This design was run with a modified .lib file in place of the original IHP SG13G2 PDK's. Gate delays, capacitances and power were changed (see the excerpt below), so these are not the results of the original IHP SG13G2. The PDK's .lef, .gds and wire RC files are unchanged.

[src/rtl/prio_enc_seq.sv]
// prio_enc_seq: sequential priority encoder. Captures an N-bit request vector
// and hands out the index of every set bit, highest first, one per
// out_valid/out_ready handshake.
// Optional build macro PRIO_ENC_SEG_EN adds a registered active-low
// seven-segment view (seg_out) of the index being presented.
module prio_enc_seq #(
  parameter int  N     = 8,
  localparam int IDX_W = $clog2(N)
) (
  input  logic             clk,
  input  logic             rst_n,
  input  logic             en,
  input  logic             load,
  input  logic [N-1:0]     data_in,
  output logic             out_valid,
  input  logic             out_ready,
  output logic [IDX_W-1:0] idx_out,
  output logic             any_out,
  output logic             busy,
  output logic [IDX_W:0]   remain
`ifdef PRIO_ENC_SEG_EN
  ,
  output logic [7:0]       seg_out
`endif
);

  typedef enum logic {IDLE, SCAN} state_t;

  state_t           state_q, state_d;
  logic [N-1:0]     pend_q, pend_d, pend_clr;
  logic [IDX_W-1:0] idx_q, idx_d;
  logic [IDX_W:0]   rem_q, rem_d;
  logic             vld_q, vld_d;
  logic             any_q, any_d;

  // Highest set bit: later (higher) hits overwrite earlier ones, so the loop
  // scales to any N without a hand-written ladder.
  function automatic logic [IDX_W-1:0] hsb(input logic [N-1:0] v);
    logic [IDX_W-1:0] r;
    r = '0;
    for (int i = 0; i < N; i++)
      if (v[i]) r = IDX_W'(i);
    return r;
  endfunction

  function automatic logic [IDX_W:0] popcnt(input logic [N-1:0] v);
    logic [IDX_W:0] c;
    c = '0;
    for (int i = 0; i < N; i++)
      c = c + {{IDX_W{1'b0}}, v[i]};
    return c;
  endfunction

  // Next-state: flush on !en, capture in IDLE, retire one bit per handshake in SCAN
  always_comb begin
    state_d  = state_q;
    pend_d   = pend_q;
    idx_d    = idx_q;
    rem_d    = rem_q;
    vld_d    = vld_q;
    any_d    = any_q;
    pend_clr = pend_q;
    pend_clr[idx_q] = 1'b0;
    if (!en) begin
      state_d = IDLE;
      pend_d  = '0;
      idx_d   = '0;
      rem_d   = '0;
      vld_d   = 1'b0;
      any_d   = 1'b0;
    end else begin
      case (state_q)
        IDLE: begin
          if (load) begin
            if (|data_in) begin
              pend_d  = data_in;
              any_d   = 1'b1;
              idx_d   = hsb(data_in);
              rem_d   = popcnt(data_in);
              vld_d   = 1'b1;
              state_d = SCAN;
            end else begin
              // Empty vector: report "nothing" without entering SCAN
              any_d = 1'b0;
              idx_d = '1;
              rem_d = '0;
            end
          end
        end
        SCAN: begin
          if (vld_q && out_ready) begin
            pend_d = pend_clr;
            rem_d  = rem_q - {{IDX_W{1'b0}}, 1'b1};
            if (|pend_clr) begin
              idx_d = hsb(pend_clr);
            end else begin
              // Drained: idx_out keeps the last index handed out
              vld_d   = 1'b0;
              state_d = IDLE;
            end
          end
        end
        default: state_d = IDLE;
      endcase
    end
  end

  // State and output registers
  always_ff @(posedge clk or negedge rst_n) begin
    if (!rst_n) begin
      state_q <= IDLE;
      pend_q  <= '0;
      idx_q   <= '0;
      rem_q   <= '0;
      vld_q   <= 1'b0;
      any_q   <= 1'b0;
    end else begin
      state_q <= state_d;
      pend_q  <= pend_d;
      idx_q   <= idx_d;
      rem_q   <= rem_d;
      vld_q   <= vld_d;
      any_q   <= any_d;
    end
  end

  assign out_valid = vld_q;
  assign idx_out   = idx_q;
  assign any_out   = any_q;
  assign busy      = (state_q == SCAN);
  assign remain    = rem_q;

`ifdef PRIO_ENC_SEG_EN
  logic [7:0] seg_q, seg_d;
  logic [3:0] nib;

  // Segment pattern {g,f,e,d,c,b,a}, active-high, for hex digits 0..F
  function automatic logic [6:0] hex7(input logic [3:0] d);
    logic [6:0] s;
    case (d)
      4'h0: s = 7'h3F; 4'h1: s = 7'h06; 4'h2: s = 7'h5B; 4'h3: s = 7'h4F;
      4'h4: s = 7'h66; 4'h5: s = 7'h6D; 4'h6: s = 7'h7D; 4'h7: s = 7'h07;
      4'h8: s = 7'h7F; 4'h9: s = 7'h6F; 4'hA: s = 7'h77; 4'hB: s = 7'h7C;
      4'hC: s = 7'h39; 4'hD: s = 7'h5E; 4'hE: s = 7'h79; default: s = 7'h71;
    endcase
    return s;
  endfunction

  // Decode from next-state so the display changes on the same edge as idx_out
  always_comb begin
    nib   = 4'(idx_d);
    seg_d = vld_d ? {1'b1, ~hex7(nib)} : 8'hFF;
  end

  // Display register, blank out of reset
  always_ff @(posedge clk or negedge rst_n) begin
    if (!rst_n) seg_q <= 8'hFF;
    else        seg_q <= seg_d;
  end

  assign seg_out = seg_q;
`endif

endmodule

[config.mk]
export PLATFORM = ihp-sg13g2
export DESIGN_NAME = prio_enc_seq
export DESIGN_NICKNAME = d
export VERILOG_FILES = /design/src/rtl/prio_enc_seq.sv
export SDC_FILE = /design/constraint.sdc
export NUM_CORES = 1
export LEC_CHECK = 0
export ABC_CLOCK_PERIOD_IN_PS = 2200
export BUFFER_PORTS_ARGS = -buffer_cell sg13g2_buf_2
export CAP_MARGIN = 20
export CELL_PAD_IN_SITES_DETAIL_PLACEMENT = 2
export CELL_PAD_IN_SITES_GLOBAL_PLACEMENT = 2
export CORE_MARGIN = 20
export CORE_UTILIZATION = 32
export CTS_BUF_LIST = sg13g2_buf_16
export CTS_CLUSTER_SIZE = 4
export DETAILED_ROUTE_END_ITERATION = 10
export HOLD_SLACK_MARGIN = 0.02
export LIB_FILES = /design/modified/sg13g2_stdcell_typ_1p20V_25C.lib
export PLACE_DENSITY_LB_ADDON = 0.12
export SKIP_CTS_REPAIR_TIMING = 1
export SYNTH_ARGS = -nofsm -noshare
export SYNTH_HDL_FRONTEND = slang
export SYNTH_SLANG_ARGS = --single-unit
[constraint.sdc]
create_clock -name clk -period 2.2 [get_ports clk]
set_clock_uncertainty 0.2 [all_clocks]
set_input_delay 0.44 -clock clk [delete_from_list [all_inputs] [get_ports clk]]
set_output_delay 0.44 -clock clk [all_outputs]
set_load 0.01 [all_outputs]
[ihp-sg13g2_excerpts/config.mk]
# From ihp-sg13g2/config.mk (excerpt)
# The design's config.mk overrides what is set with ?=.
export DONT_USE_CELLS += \
sg13g2_lgcp_1 \
sg13g2_sighold \
sg13g2_slgcp_1 \
sg13g2_dfrbp_2
export IO_PLACER_V ?= Metal2
export IO_PLACER_H ?= Metal3
export CORE_MARGIN ?= 17.5
export PLACE_DENSITY ?= 0.65
export MIN_ROUTING_LAYER    ?= Metal2
export MAX_ROUTING_LAYER    ?= Metal5
[ihp-sg13g2_excerpts/tech.lef]
# From ihp-sg13g2/lef/sg13g2_tech.lef (excerpt)
LAYER Metal2
  TYPE ROUTING ;
  DIRECTION VERTICAL ;
  PITCH 0.48 ;
  WIDTH 0.20 ;
END Metal2
LAYER Metal3
  TYPE ROUTING ;
  DIRECTION HORIZONTAL ;
  PITCH 0.42 ;
  WIDTH 0.20 ;
END Metal3
LAYER Metal4
  TYPE ROUTING ;
  DIRECTION VERTICAL ;
  PITCH 0.48 ;
  WIDTH 0.20 ;
END Metal4
LAYER Metal5
  TYPE ROUTING ;
  DIRECTION HORIZONTAL ;
  PITCH 0.42 ;
  WIDTH 0.20 ;
END Metal5
# From ihp-sg13g2/lef/sg13g2_stdcell.lef (excerpt)
SITE CoreSite
  CLASS CORE ;
  SIZE 0.48 BY 3.78 ;
END CoreSite
[ihp-sg13g2_excerpts/setRC.tcl]
# From ihp-sg13g2/setRC.tcl (excerpt)
# Resistance in kohm and capacitance in pF, per um of wire. Final timing uses extracted values instead.
set_layer_rc -layer Metal2 -resistance 2.53519E-03 -capacitance 1.69121E-04
set_layer_rc -layer Metal3 -resistance 1.54329E-03 -capacitance 1.82832E-04
set_layer_rc -layer Metal4 -resistance 6.31424E-04 -capacitance 1.66454E-04
set_layer_rc -layer Metal5 -resistance 6.84051E-04 -capacitance 8.57431E-05
set_wire_rc -signal -resistance 2.07259E-03 -capacitance 1.73072E-04
set_wire_rc -clock -resistance 2.48603E-03 -capacitance 1.44812E-04
[ihp-sg13g2_excerpts/modified/cells.lib]
/* modified .lib (not the original values) */
/* Excerpt of the modified library that the flow read. Cells: for some kinds of gate, the type with
   the most total area after synthesis of run 1. It also covers part of the worst setup path after
   layout of run 1. Some of that path's arcs have their delay table, with only the index points near
   the path's slews and loads. Of an arc's conditions, only those that set its delay on the path are
   kept. Further tables are examples, with their first few index points only. Other cells,
   attributes and tables are omitted. */
/* /design/modified/sg13g2_stdcell_typ_1p20V_25C.lib (modified) */
library (sg13g2_stdcell_typ_1p20V_25C) {
  delay_model : table_lookup;
  capacitive_load_unit (1,pf);
  leakage_power_unit : "1pW";
  time_unit : "1ns";
  voltage_unit : "1V";
  input_threshold_pct_fall : 50;
  input_threshold_pct_rise : 50;
  nom_voltage : 1.2;
  output_threshold_pct_fall : 50;
  output_threshold_pct_rise : 50;
  slew_lower_threshold_pct_fall : 20;
  slew_lower_threshold_pct_rise : 20;
  slew_upper_threshold_pct_fall : 80;
  slew_upper_threshold_pct_rise : 80;
  power_lut_template (POWER_7x7ds1) {
    variable_1 : input_transition_time;
    variable_2 : total_output_net_capacitance;
  }
  lu_table_template (TIMING_DELAY_7x7ds1) {
    variable_1 : input_net_transition;
    variable_2 : total_output_net_capacitance;
  }
  power_lut_template (passive_POWER_7x1ds1) {
    variable_1 : input_transition_time;
  }
  cell (sg13g2_a21oi_1) {
    area : 9.072;
    cell_leakage_power : 250.705;
    pin (Y) {
      direction : "output";
      function : "!((A1*A2)+B1)";
      timing () {
        related_pin : "A1";
        timing_sense : negative_unate;
        timing_type : combinational;
        cell_rise (TIMING_DELAY_7x7ds1) {
          index_1 ("0.0186, 0.0966, 0.174");
          index_2 ("0.001, 0.0234, 0.039");
          values ( \
            "0.0501939, 0.191212, 0.287548", \
            "0.0777331, 0.225943, 0.322732", \
            "0.0928082, 0.255144, 0.353164" \
          );
        }
      }
    }
    pin (A1) {
      direction : "input";
      capacitance : 0.00265225;
    }
    pin (A2) {
      direction : "input";
      capacitance : 0.00268355;
    }
    pin (B1) {
      direction : "input";
      capacitance : 0.0025329;
    }
  }
  cell (sg13g2_and2_1) {
    area : 9.072;
    cell_leakage_power : 275.22;
    pin (X) {
      direction : "output";
      function : "(A*B)";
      timing () {
        related_pin : "A";
        timing_sense : positive_unate;
        timing_type : combinational;
        cell_rise (TIMING_DELAY_7x7ds1) {
          index_1 ("0.0186, 0.0966, 0.174");
          index_2 ("0.001, 0.0234, 0.039");
          values ( \
            "0.0881757, 0.179659, 0.237784", \
            "0.130988, 0.223766, 0.28179", \
            "0.159083, 0.252959, 0.311284" \
          );
        }
      }
    }
    pin (A) {
      direction : "input";
      capacitance : 0.00226288;
    }
    pin (B) {
      direction : "input";
      capacitance : 0.00225715;
    }
  }
  cell (sg13g2_buf_1) {
    area : 7.2576;
    cell_leakage_power : 137.896;
    pin (X) {
      direction : "output";
      function : "A";
    }
    pin (A) {
      direction : "input";
      capacitance : 0.00167491;
    }
  }
  cell (sg13g2_buf_2) {
    area : 9.072;
    pin (X) {
      direction : "output";
      function : "A";
      timing () {
        related_pin : "A";
        timing_sense : positive_unate;
        timing_type : combinational;
        cell_fall (TIMING_DELAY_7x7ds1) {
          index_1 ("0.0186, 0.0966, 0.174");
          index_2 ("0.001, 0.0468");
          values ( \
            "0.0659315, 0.132373", \
            "0.105115, 0.172961", \
            "0.130877, 0.20078" \
          );
        }
      }
    }
    pin (A) {
      direction : "input";
      capacitance : 0.00193825;
    }
  }
  cell (sg13g2_dfrbpq_1) {
    area : 48.9888;
    cell_leakage_power : 995.506;
    pin (Q) {
      direction : "output";
      function : "IQ";
      timing () {
        related_pin : "CLK";
        timing_sense : non_unate;
        timing_type : rising_edge;
        cell_rise (TIMING_DELAY_7x7ds1) {
          index_1 ("0.0186, 0.0966");
          index_2 ("0.001, 0.0234");
          values ( \
            "0.209458, 0.296885", \
            "0.259803, 0.348001" \
          );
        }
      }
    }
    pin (CLK) {
      direction : "input";
      capacitance : 0.00279738;
      internal_power () {
        rise_power (passive_POWER_7x1ds1) {
          index_1 ("0.0186, 0.0966");
          values ( \
            "0.0177853, 0.0171634" \
          );
        }
      }
    }
    pin (D) {
      direction : "input";
      capacitance : 0.00143382;
    }
    pin (RESET_B) {
      direction : "input";
      capacitance : 0.00513753;
    }
    ff (IQ,IQN) {
      clear : "RESET_B'";
      clocked_on : "CLK";
      next_state : "D";
    }
  }
  cell (sg13g2_inv_1) {
    area : 5.4432;
    cell_leakage_power : 74.9738;
    pin (Y) {
      direction : "output";
      function : "!(A)";
      timing () {
        related_pin : "A";
        timing_sense : negative_unate;
        timing_type : combinational;
        cell_rise (TIMING_DELAY_7x7ds1) {
          index_1 ("0.0186, 0.0966");
          index_2 ("0.001, 0.0234, 0.039");
          values ( \
            "0.0322866, 0.133288, 0.201175", \
            "0.0625384, 0.199985, 0.270577" \
          );
        }
      }
    }
    pin (A) {
      direction : "input";
      capacitance : 0.00209324;
    }
  }
  cell (sg13g2_mux2_1) {
    area : 18.144;
    cell_leakage_power : 367.045;
    pin (X) {
      direction : "output";
      function : "(!S*A0)+(S*A1)";
      timing () {
        related_pin : "A0";
        timing_sense : positive_unate;
        timing_type : combinational;
        cell_rise (TIMING_DELAY_7x7ds1) {
          index_1 ("0.0186, 0.0966");
          index_2 ("0.001, 0.0234");
          values ( \
            "0.0917597, 0.173782", \
            "0.133007, 0.215416" \
          );
        }
      }
    }
    pin (A0) {
      direction : "input";
      capacitance : 0.00211322;
    }
    pin (A1) {
      direction : "input";
      capacitance : 0.0021923;
    }
    pin (S) {
      direction : "input";
      capacitance : 0.00383824;
    }
  }
  cell (sg13g2_nand2_1) {
    area : 7.2576;
    cell_leakage_power : 108.057;
    pin (Y) {
      direction : "output";
      function : "!(A*B)";
      timing () {
        related_pin : "A";
        timing_sense : negative_unate;
        timing_type : combinational;
        cell_rise (TIMING_DELAY_7x7ds1) {
          index_1 ("0.0186, 0.0966, 0.174");
          index_2 ("0.001, 0.0234, 0.039");
          values ( \
            "0.0286247, 0.109444, 0.163921", \
            "0.0550691, 0.163186, 0.219607", \
            "0.0682659, 0.205768, 0.268927" \
          );
        }
      }
      internal_power () {
        related_pin : "B";
        rise_power (POWER_7x7ds1) {
          index_1 ("0.0186, 0.0966");
          index_2 ("0.001, 0.0234, 0.039");
          values ( \
            "0.00268541, 0.00288852, 0.00285454", \
            "0.0024754, 0.00270112, 0.00270827" \
          );
        }
      }
    }
    pin (A) {
      direction : "input";
      capacitance : 0.00204901;
    }
    pin (B) {
      direction : "input";
      capacitance : 0.00211447;
    }
  }
  cell (sg13g2_nor2_1) {
    area : 7.2576;
    cell_leakage_power : 84.582;
    pin (Y) {
      direction : "output";
      function : "!(A+B)";
    }
    pin (A) {
      direction : "input";
      capacitance : 0.00264539;
    }
    pin (B) {
      direction : "input";
      capacitance : 0.00253958;
    }
  }
  cell (sg13g2_nor2b_1) {
    area : 9.072;
    pin (Y) {
      direction : "output";
      function : "!(A+!B_N)";
      timing () {
        related_pin : "B_N";
        timing_sense : positive_unate;
        timing_type : combinational;
        cell_fall (TIMING_DELAY_7x7ds1) {
          index_1 ("0.0186, 0.0966");
          index_2 ("0.001, 0.0234");
          values ( \
            "0.0878038, 0.168249", \
            "0.137562, 0.219768" \
          );
        }
      }
    }
    pin (A) {
      direction : "input";
      capacitance : 0.00254343;
    }
    pin (B_N) {
      direction : "input";
      capacitance : 0.00197136;
    }
  }
  cell (sg13g2_nor4_2) {
    area : 21.7728;
    pin (Y) {
      direction : "output";
      function : "!(A+B+C+D)";
      timing () {
        related_pin : "C";
        timing_sense : negative_unate;
        timing_type : combinational;
        cell_rise (TIMING_DELAY_7x7ds1) {
          index_1 ("0.0186, 0.0966, 0.174");
          index_2 ("0.001, 0.0468, 0.078");
          values ( \
            "0.13632, 0.546094, 0.820913", \
            "0.171596, 0.585017, 0.860667", \
            "0.195309, 0.621206, 0.897212" \
          );
        }
      }
    }
    pin (A) {
      direction : "input";
      capacitance : 0.00501023;
    }
    pin (B) {
      direction : "input";
      capacitance : 0.00497393;
    }
    pin (C) {
      direction : "input";
      capacitance : 0.00493469;
    }
    pin (D) {
      direction : "input";
      capacitance : 0.00481455;
    }
  }
  cell (sg13g2_o21ai_1) {
    area : 9.072;
    cell_leakage_power : 127.906;
    pin (Y) {
      direction : "output";
      function : "!((A1+A2)*B1)";
      timing () {
        related_pin : "A2";
        timing_sense : negative_unate;
        timing_type : combinational;
        cell_fall (TIMING_DELAY_7x7ds1) {
          index_1 ("0.0966, 0.174, 0.3294");
          index_2 ("0.001, 0.0234, 0.039");
          values ( \
            "0.106362, 0.28686, 0.397387", \
            "0.127961, 0.336008, 0.451775", \
            "0.153513, 0.415155, 0.54486" \
          );
        }
      }
      internal_power () {
        related_pin : "B1";
        rise_power (POWER_7x7ds1) {
          index_1 ("0.0186, 0.0966, 0.174");
          index_2 ("0.001, 0.0234");
          values ( \
            "0.00186423, 0.00242956", \
            "0.00169541, 0.00216974", \
            "0.00185863, 0.00201051" \
          );
        }
      }
    }
    pin (A1) {
      direction : "input";
      capacitance : 0.00259609;
    }
    pin (A2) {
      direction : "input";
      capacitance : 0.00257226;
    }
    pin (B1) {
      direction : "input";
      capacitance : 0.00247142;
    }
  }
  cell (sg13g2_or2_1) {
    area : 9.072;
    cell_leakage_power : 188.428;
    pin (X) {
      direction : "output";
      function : "(A+B)";
      timing () {
        related_pin : "A";
        timing_sense : positive_unate;
        timing_type : combinational;
        cell_rise (TIMING_DELAY_7x7ds1) {
          index_1 ("0.0186, 0.0966, 0.174");
          index_2 ("0.001, 0.0234, 0.039");
          values ( \
            "0.0986417, 0.214097, 0.290104", \
            "0.163678, 0.280049, 0.35615", \
            "0.20562, 0.323512, 0.399541" \
          );
        }
      }
    }
    pin (A) {
      direction : "input";
      capacitance : 0.00182687;
    }
    pin (B) {
      direction : "input";
      capacitance : 0.00169987;
    }
  }
  cell (sg13g2_xnor2_1) {
    area : 14.5152;
    cell_leakage_power : 196.715;
    pin (Y) {
      direction : "output";
      function : "!(A^B)";
      timing () {
        related_pin : "A";
        timing_sense : positive_unate;
        timing_type : combinational;
        when : "B";
        cell_fall (TIMING_DELAY_7x7ds1) {
          index_1 ("0.0966, 0.174");
          index_2 ("0.001, 0.0234, 0.039");
          values ( \
            "0.194256, 0.370723, 0.487978", \
            "0.236917, 0.414254, 0.531382" \
          );
        }
      }
      timing () {
        related_pin : "B";
        timing_sense : positive_unate;
        timing_type : combinational;
        when : "A";
        cell_rise (TIMING_DELAY_7x7ds1) {
          index_1 ("0.0966, 0.174");
          index_2 ("0.001, 0.0234");
          values ( \
            "0.182602, 0.306965", \
            "0.221456, 0.347445" \
          );
        }
        cell_fall (TIMING_DELAY_7x7ds1) {
          index_1 ("0.0186, 0.0966");
          index_2 ("0.001, 0.0234, 0.039");
          values ( \
            "0.130931, 0.297006, 0.412798", \
            "0.189204, 0.35967, 0.475863" \
          );
        }
      }
    }
    pin (A) {
      direction : "input";
      capacitance : 0.00393525;
    }
    pin (B) {
      direction : "input";
      capacitance : 0.00356182;
    }
  }
}
(results with the modified .lib)
Use of the excerpt's cells after synthesis of run 1
{"cell": "dfrbpq_1", "n": 18, "total_area_um2": 881.8}
{"cell": "o21ai_1", "n": 38, "total_area_um2": 344.7}
{"cell": "nand2_1", "n": 27, "total_area_um2": 196.0}
{"cell": "a21oi_1", "n": 18, "total_area_um2": 163.3}
{"cell": "buf_1", "n": 17, "total_area_um2": 123.4}
{"cell": "xnor2_1", "n": 8, "total_area_um2": 116.1}
{"cell": "nor2_1", "n": 14, "total_area_um2": 101.6}
{"cell": "and2_1", "n": 9, "total_area_um2": 81.6}
{"cell": "inv_1", "n": 14, "total_area_um2": 76.2}
{"cell": "mux2_1", "n": 3, "total_area_um2": 54.4}
{"cell": "or2_1", "n": 6, "total_area_um2": 54.4}
{"cell": "nor2b_1", "n": 5, "total_area_um2": 45.4}
{"cell": "nor4_2", "n": 1, "total_area_um2": 21.8}
{"cell": "types not in the excerpt (12)", "n": 57, "total_area_um2": 616.6}
{"cell": "total", "n": 235, "total_area_um2": 2877.4}

Worst setup path after layout of run 1, arc by arc
With extracted wires. A load is pins plus wire; the timer also models wire resistance, so a delay can differ from the table's value at that load.
{"block": "layout_path_start", "path_kind": "in2reg", "input_arrival_ns": 0.4400}
{"cell": "buf_2", "pins": "A -> X", "edges": "fall -> fall", "wire_delay_in_ns": 0.0000, "in_slew_ns": 0.0001, "fanout": 2, "load_pF": 0.0068, "arc_delay_ns": 0.0650}
{"cell": "xnor2_1", "pins": "B -> Y", "edges": "fall -> fall", "wire_delay_in_ns": 0.0000, "in_slew_ns": 0.0248, "fanout": 2, "load_pF": 0.0080, "arc_delay_ns": 0.1878}
{"cell": "xnor2_1", "pins": "A -> Y", "edges": "fall -> fall", "wire_delay_in_ns": 0.0001, "in_slew_ns": 0.1188, "fanout": 2, "load_pF": 0.0076, "arc_delay_ns": 0.2585}
{"cell": "xnor2_1", "pins": "A -> Y", "edges": "fall -> fall", "wire_delay_in_ns": 0.0000, "in_slew_ns": 0.1421, "fanout": 2, "load_pF": 0.0074, "arc_delay_ns": 0.2697}
{"cell": "buf_2", "pins": "A -> X", "edges": "fall -> fall", "wire_delay_in_ns": 0.0000, "in_slew_ns": 0.1400, "fanout": 5, "load_pF": 0.0217, "arc_delay_ns": 0.1505}
{"cell": "nor2b_1", "pins": "B_N -> Y", "edges": "fall -> fall", "wire_delay_in_ns": 0.0002, "in_slew_ns": 0.0519, "fanout": 1, "load_pF": 0.0063, "arc_delay_ns": 0.1283}
{"cell": "nor4_2", "pins": "C -> Y", "edges": "fall -> rise", "wire_delay_in_ns": 0.0001, "in_slew_ns": 0.0608, "fanout": 1, "load_pF": 0.0041, "arc_delay_ns": 0.1836}
{"cell": "xnor2_1", "pins": "B -> Y", "edges": "rise -> rise", "wire_delay_in_ns": 0.0000, "in_slew_ns": 0.1558, "fanout": 1, "load_pF": 0.0034, "arc_delay_ns": 0.2260}
{"cell": "o21ai_1", "pins": "A2 -> Y", "edges": "rise -> fall", "wire_delay_in_ns": 0.0000, "in_slew_ns": 0.1479, "fanout": 1, "load_pF": 0.0023, "arc_delay_ns": 0.1320}
{"block": "layout_capture", "t_arrival_ns": 2.0420, "t_required_ns": 1.9390, "setup_slack_ns": -0.1030}

(results with the modified .lib)
==> results of run 1 <==
-- path summary, 6_finish.rpt --
kind / from / depth (start not counted) / endpoint
max: data_in[3] / 9 / remain[1]
min: pend_q[7] / 2 / pend_q[7]
max reg2reg: idx_out[1] / 10 / idx_out[0]
min reg2reg: pend_q[7] / 2 / pend_q[7]
max in group asynchronous: rst_n / 2 / pend_q[5]
min in group asynchronous: rst_n / 1 / remain[0]
-- tightest hold or removal path, cell delays in order (launching register included) --
cell	delay (ns)
dfrbpq_1	0.23
a22oi_1	0.07
inv_1	0.05
-- registers in the layout (all words and copies together) (netlist names) --
name and cells:
idx_out 3, busy 1, any_out 1, pend_q 8
remain 4, out_valid 1
-- cells in the final DEF, fill, tap and decap left out, drive strengths merged, types with 6 or more instances in the layout --
| master | instances |
|---|---|
| nand3 | 11 |
| or2 | 6 |
| nand2b | 10 |
| o21ai | 38 |
| xnor2 | 8 |
| inv | 16 |
| buf | 89 |
| and2 | 9 |
| a21oi | 18 |
| a22oi | 7 |
| nor2 | 14 |
| a21o | 6 |
| nor3 | 7 |
| nor4 | 6 |
| nand2 | 27 |
| dfrbpq | 18 |
-- cell type report --
type	count	area, um2	area share, %
multi-input cells	186	1836	48.91
flip-flops and latches	18	881.8	23.49
repair buffers	84	722.1	19.24
clock buffers	5	226.8	6.042
inverters	14	76.20	2.030
clock inverters	2	10.89	0.2900
-- through the flow --
step                      hold WS (ns)  utilization, %  TNS [ns]  total power, uW
after floorplan                 0.1702               -   -0.4651             1398
final                           0.2053           43.76   -0.2373             2156
after detailed placement        0.2045           39.15    -1.288             1645
after CTS                       0.2129           41.92   -0.7184             2121
after global routing            0.2520           43.76   -0.6466             2257
after global placement          0.1917           39.15   -0.9876             1626
-- metal layers --
layer | GRT usage [%] | vias to the layer above | routed length [um]
Metal5 | 0 | - | 0
Metal4 | 0 | 0 | 155
Metal3 | 8.947 | 26 | 3299
Metal2 | 17.52 | 857 | 4677
Metal1 | - | 980 | -
-- Yosys cell counts --
cell type	number	area [um2]
nor3_1	6	54.43
a22oi_1	7	75.94
a21o_1	6	76.20
o21ai_1	38	344.7
nand2_1	27	196.0
buf_1	17	123.4
xor2_1	1	14.52
nand4_1	2	21.77
xnor2_1	8	116.1
dfrbpq_1	18	881.8
nand3_1	11	99.79
a21oi_1	18	163.3
nor4_2	1	21.77
and2_1	9	81.65
nor3_2	1	16.33
and4_1	1	14.52
inv_1	14	76.20
nor2_1	14	101.6
or2_1	6	54.43
nor2b_1	5	45.36
or3_1	2	25.40
a221oi_1	5	72.58
mux2_1	3	54.43
nand2b_1	10	90.72
nor4_1	5	54.43
-- cells by family after synthesis --
kind of cell           Yosys count  synth area share (%)
AO/OA/AOI/OAI                   74                 25.47
XOR/XNOR                         9                 4.540
buffers and inverters           31                 6.936
flip-flops                      18                 30.65
multiplexers                     3                 1.892
AND/OR/NAND/NOR                100                 30.52
-- where the power goes --
part / total [uW] / switching (uW) / internal (uW)
registers: 1030 / 74.7 / 955
logic: 655 / 315 / 340
clock network: 472 / 108 / 363
total: 2160 / 498 / 1660
==> metrics.md, run 1 <==
| Metric | Value |
|---|---|
| Result of the run | `complete, but fails checks` |
| Violated checks | `setup timing` |
| Largest voltage drop on the vdd net | `3.761 mV` |
| Max-Slew Margin vs Limit | `85.89%` |
| Syn-to-layout area delta | `30.45%` |
| Placeable Area | `0.008578 mm2` |
| # fillers | `622` |
| GR Overflow Total | `0` |
| Detailed Place HPWL | `6.575 mm` |
| Remaining routing DRC violations | `0` |
| Cell row count | `24` |
| CP dominant cell by count | `xnor2_1` |
| Data required time of the worst path | `1.94 ns` |
| Crit-path cells | `buf_2, xnor2_1, xnor2_1, xnor2_1, buf_2, nor2b_1, nor4_2, xnor2_1, o21ai_1` |
| CTS tree | `built` |
| PD cells | `574.3 mW/mm2` |
| Count of inserted antenna diode cells | `0` |
| Finished Layout Cells | `309` |
| Count of maximum capacitance violations | `0` |
| Clock latency on the worst-skew pair | `0.14 ns` |
| Drt total wl | `8.132 mm` |
| Detailed Route Iter0 Violations | `113` |
| Category of cells accounting for the largest share of critical-path delay | `XOR/XNOR gates` |
| Max-fanout violation count | `0` |
| GRT Overall Usage | `6.343%` |
| Share of final-layout standard cells stronger than drive strength 1 | `15.21%` |
| I/O pin cnt | `23` |
| Number of standard cells after synthesis | `235` |
| Critical path's largest stage delay | `0.27 ns` |
| Worst Setup End Kind | `flop` |
| Final count of negative-setup-slack endpoints | `3` |
| Largest net degree at the start of global routing | `9` |
| Number of clock buffers inserted by TritonCTS | `5` |
| Die Outline Area | `0.01818 mm2` |
| Post-synthesis instance area | `0.002878 mm2` |
| Number of buffers between clock root and the deepest sink | `2` |
| Data arrival time of the critical path | `2.04 ns` |
| Static leakage | `0.4487 uW` |
| Synthesized Nets | `248` |
| Remaining antenna violation count after routing | `0` |
| Critical path start-end classification | `input pin to flop` |
| Number of clock sinks | `18` |
| F_max | `434.2 MHz` |
| R2R Setup Slk | `0.13 ns` |
| Number of antenna violations at the first check in global routing | `0` |
| Share of the cycle needed by the critical path after routing | `104.7%` |
| H-tree Lvls | `2` |
| Count of unique library cells instantiated by Yosys | `25` |
| HP Class | `flop to flop` |
| Finished layout cell area | `0.003754 mm2` |
| Net count of the finished layout | `322` |
| Initial Util | `33.54%` |
| Number of input and output port buffers inserted | `22` |
| CP startpoint kind | `input pin` |
| Dpl ws | `-0.4215 ns` |
| Clock-pin slew reported for the worst setup and hold paths after clock tree synthesis | `0.02 ns` |
| Instance area after placement | `0.003358 mm2` |
| Count of final hold-check violations | `0` |
| Slowest-stage cell, CP | `xnor2_1` |
| Placed cell count | `294` |
| Per-instance average area after synthesis | `12.25 um2` |
| Buffer and inverter count on the worst path | `2` |
| Post-layout min period | `2.303 ns` |
| Die X-Extent | `134.8 um` |
| Die boundary height | `134.8 um` |
| Maximum net fanout on the critical path | `5` |
| First-pass GRT wire length | `12.90 mm` |
| Setup ws final | `-0.1030 ns` |
| First-pass detailed-route iteration total | `4` |
| Global placer's final weighted congestion | `0.4922` |
| Routed WL per cell | `26.32 um` |
| Tightest Pin Transition | `0.3539 ns` |
| Setup repair after global routing missed its margin | `true` |
| Yosys reg bits | `18` |
| Vias in the first global route | `1986` |
| Sequential-to-total area share from yosys stat | `30.65%` |
| Number of warning messages in the yosys log | `1` |
| Total number of vias | `1863` |
| Final slew viol count | `0` |
| Tapcells | `0` |
| Clock root buffer | `buf_16` |
| Vias per inst | `6.029` |
No activity file was read; power rests on OpenSTA's default activity.
==> inputs of run 2 (changes only) <==
--- a/config.mk
+++ b/config.mk
@@ -5,7 +5,7 @@
 export SDC_FILE = /design/constraint.sdc
 export NUM_CORES = 1
 export LEC_CHECK = 0
-export ABC_CLOCK_PERIOD_IN_PS = 2200
+export ABC_CLOCK_PERIOD_IN_PS = 2050
 export BUFFER_PORTS_ARGS = -buffer_cell sg13g2_buf_2
 export CAP_MARGIN = 20
 export CELL_PAD_IN_SITES_DETAIL_PLACEMENT = 2
==> constraint.sdc (replaced) <==
create_clock -name clk -period 2.05 [get_ports clk]
set_clock_uncertainty 0.2 [all_clocks]
set_input_delay 0.41 -clock clk [delete_from_list [all_inputs] [get_ports clk]]
set_output_delay 0.41 -clock clk [all_outputs]
set_load 0.01 [all_outputs]
(results with the modified .lib)
==> metrics.md, run 2 (synthesis results as in run 1) <==
| Metric | Value |
|---|---|
| Result of the run | `complete, but fails checks` |
| Violated checks | `setup timing` |
| Detailed Place HPWL | `6.689 mm (+1.7%)` |
| Post-layout min period | `2.226 ns` |
| Count of cells along the worst hold path | `2 (unchanged)` |
| Data arrival time of the critical path | `1.98 ns (-0.06 ns)` |
| Remaining antenna violation count after routing | `0 (unchanged)` |
| HP Class | `flop to flop` |
| First-pass GRT wire length | `13.13 mm (+1.8%)` |
| Drt total wl | `8.382 mm (+3.1%)` |
| Die Outline Area | `0.01818 mm2 (unchanged)` |
| Finished layout cell area | `0.003823 mm2 (+1.8%)` |
| Worst Setup End Kind | `flop` |
| Number of antenna violations at the first check in global routing | `0 (unchanged)` |
| Global placer's final weighted congestion | `0.4906 (-0.33%)` |
| CP startpoint kind | `input pin` |
| First-pass detailed-route iteration total | `4 (unchanged)` |
| Syn-to-layout area delta | `32.85%` |
| PD cells | `618.8 mW/mm2 (+7.8%)` |
| Net count of the finished layout | `331 (+2.8%)` |
| Instance area after placement | `0.003444 mm2 (+2.5%)` |
| Final cell utilization of the core | `44.56% (+0.80 points)` |
| Most frequent cells in the layout | `60 x buf_1, 38 x o21ai_1, 29 x buf_2` |
| Clock latency on the worst-skew pair | `0.14 ns (about the same)` |
| Die X-Extent | `134.8 um (unchanged)` |
| Detailed Route Iter0 Violations | `73 (-35%)` |
| Critical hold path startpoint | `pend_q[7]` |
| Number of clock sinks | `18 (unchanged)` |
| Placeable Area | `0.008578 mm2 (unchanged)` |
| Count of inserted antenna diode cells | `0 (unchanged)` |
| Vias per inst | `6.013 (-0.27%)` |
| Data required time of the worst path | `1.80 ns (-0.14 ns)` |
| Static leakage | `0.4459 uW (-0.61%)` |
| F_max | `449.2 MHz` |
| Remaining routing DRC violations | `0 (unchanged)` |
| Register name with the most flops | `pend_q` |
| Post-Route Setup TNS | `-0.5509 ns (-0.3137 ns)` |
| Largest voltage drop on the vdd net | `5.119 mV (+36%)` |
| Largest net degree at the start of global routing | `9 (unchanged)` |
| Maximum net fanout on the critical path | `6 (+1)` |
| I/O pin cnt | `23 (unchanged)` |
| Routed WL per cell | `26.36 um (+0.16%)` |
| Cell row count | `24 (unchanged)` |
| Clock root buffer | `buf_16` |
| Tightest Pin Transition | `0.2434 ns (-0.1105 ns)` |
| Reg2reg path depth | `8 (-2)` |
| Max-fanout violation count | `0 (unchanged)` |
| Tapcells | `0 (unchanged)` |
| Share of final-layout standard cells stronger than drive strength 1 | `14.15% (-1.1 points)` |
| Vias in the first global route | `2095 (+5.5%)` |
| Count of final hold-check violations | `0 (unchanged)` |
| Dpl ws | `-0.5410 ns (-0.1195 ns)` |
| Number of buffers between clock root and the deepest sink | `2 (unchanged)` |
| Largest register FFs | `8 (unchanged)` |
| Critical path start-end classification | `input pin to flop` |
| Source of the worst register-to-register timing path | `idx_out[1]` |
| Count of maximum capacitance violations | `0 (unchanged)` |
| Area of combinational cells with multiple inputs | `0.001809 mm2 (-1.5%)` |
| Number of clock buffers inserted by TritonCTS | `5 (unchanged)` |
| Total number of vias | `1912 (+2.6%)` |
| Number of input and output port buffers inserted | `22 (unchanged)` |
| Worst Hold Margin | `0.2075 ns (+0.002183 ns)` |
| Final count of negative-setup-slack endpoints | `7 (+4)` |
| CTS tree | `built` |
| Final slew viol count | `0 (unchanged)` |
| GRT Overall Usage | `6.394% (+0.051 points)` |
| Hold-critical path endpoint | `pend_q[7]` |
| Setup ws final | `-0.1761 ns (-0.07310 ns)` |
| GR Overflow Total | `0 (unchanged)` |
| Share of the cycle needed by the critical path after routing | `108.6%` |
| Die boundary height | `134.8 um (unchanged)` |
| Max-Slew Margin vs Limit | `90.29% (+4.4 points)` |
| Clock-pin slew reported for the worst setup and hold paths after clock tree synthesis | `0.02 ns (about the same)` |
| R2R Setup Slk | `0.08 ns (-0.05 ns)` |
| # fillers | `606 (-2.6%)` |
| Most common cell after layout, fill and taps aside | `buf_1` |
| Capture instance of the worst register-to-register path | `idx_out[0]` |
| Seq. cell area | `885.4 um2 (+0.41%)` |
| Setup repair after global routing missed its margin | `true` |
| H-tree Lvls | `2 (unchanged)` |
| Initial Util | `33.54% (unchanged)` |
run 2: through the flow:
step	cells	total power, uW
after global routing	318	2477
after floorplan	235	1500
after detailed placement	306	1774
final	318	2366
after global placement	306	1759
after CTS	313	2290
run 2: worst max-delay path, stage by stage:
cell,delay [ns]
buf_16,0.06
xnor2_1,0.18
xnor2_1,0.26
xnor2_1,0.25
buf_2,0.16
nor3_2,0.07
nor4_2,0.22
xnor2_1,0.23
o21ai_1,0.13
run 2: where the power goes:
part	total [uW]	switching (uW)	internal (uW)
Sequential	1100	69.0	1030
Combinational	754	355	399
Clock	512	122	390
Total	2370	546	1820
run 2: worst max path at each step:
stage	depth (start not counted)	start	slack (ns)	endpoint
3_5_place_dp	8	data_in[5]	-0.54	remain[2]
3_3_place_gp	8	data_in[5]	-0.45	remain[1]
4_1_cts	8	data_in[5]	-0.39	remain[2]
2_1_floorplan	7	data_in[5]	-0.34	remain[1]
5_1_grt	9	data_in[5]	-0.30	remain[1]
6_report	9	data_in[5]	-0.18	remain[1]
run 2: per-layer routing:
metal	vias to the layer above	track usage [%]	wire, um
Metal5	-	0	0
Metal4	0	0	5
Metal3	6	9.324	3415
Metal2	906	17.26	4960
Metal1	1000	-	-
run 2: area by class of cell:
cell class              instances  area share (%)
clock buffers                   5           5.933
clock inverters                 2          0.2848
inverters                      14           1.993
multi-input cells             186           47.32
flip-flops and latches         18           23.16
repair buffers                 93           21.31
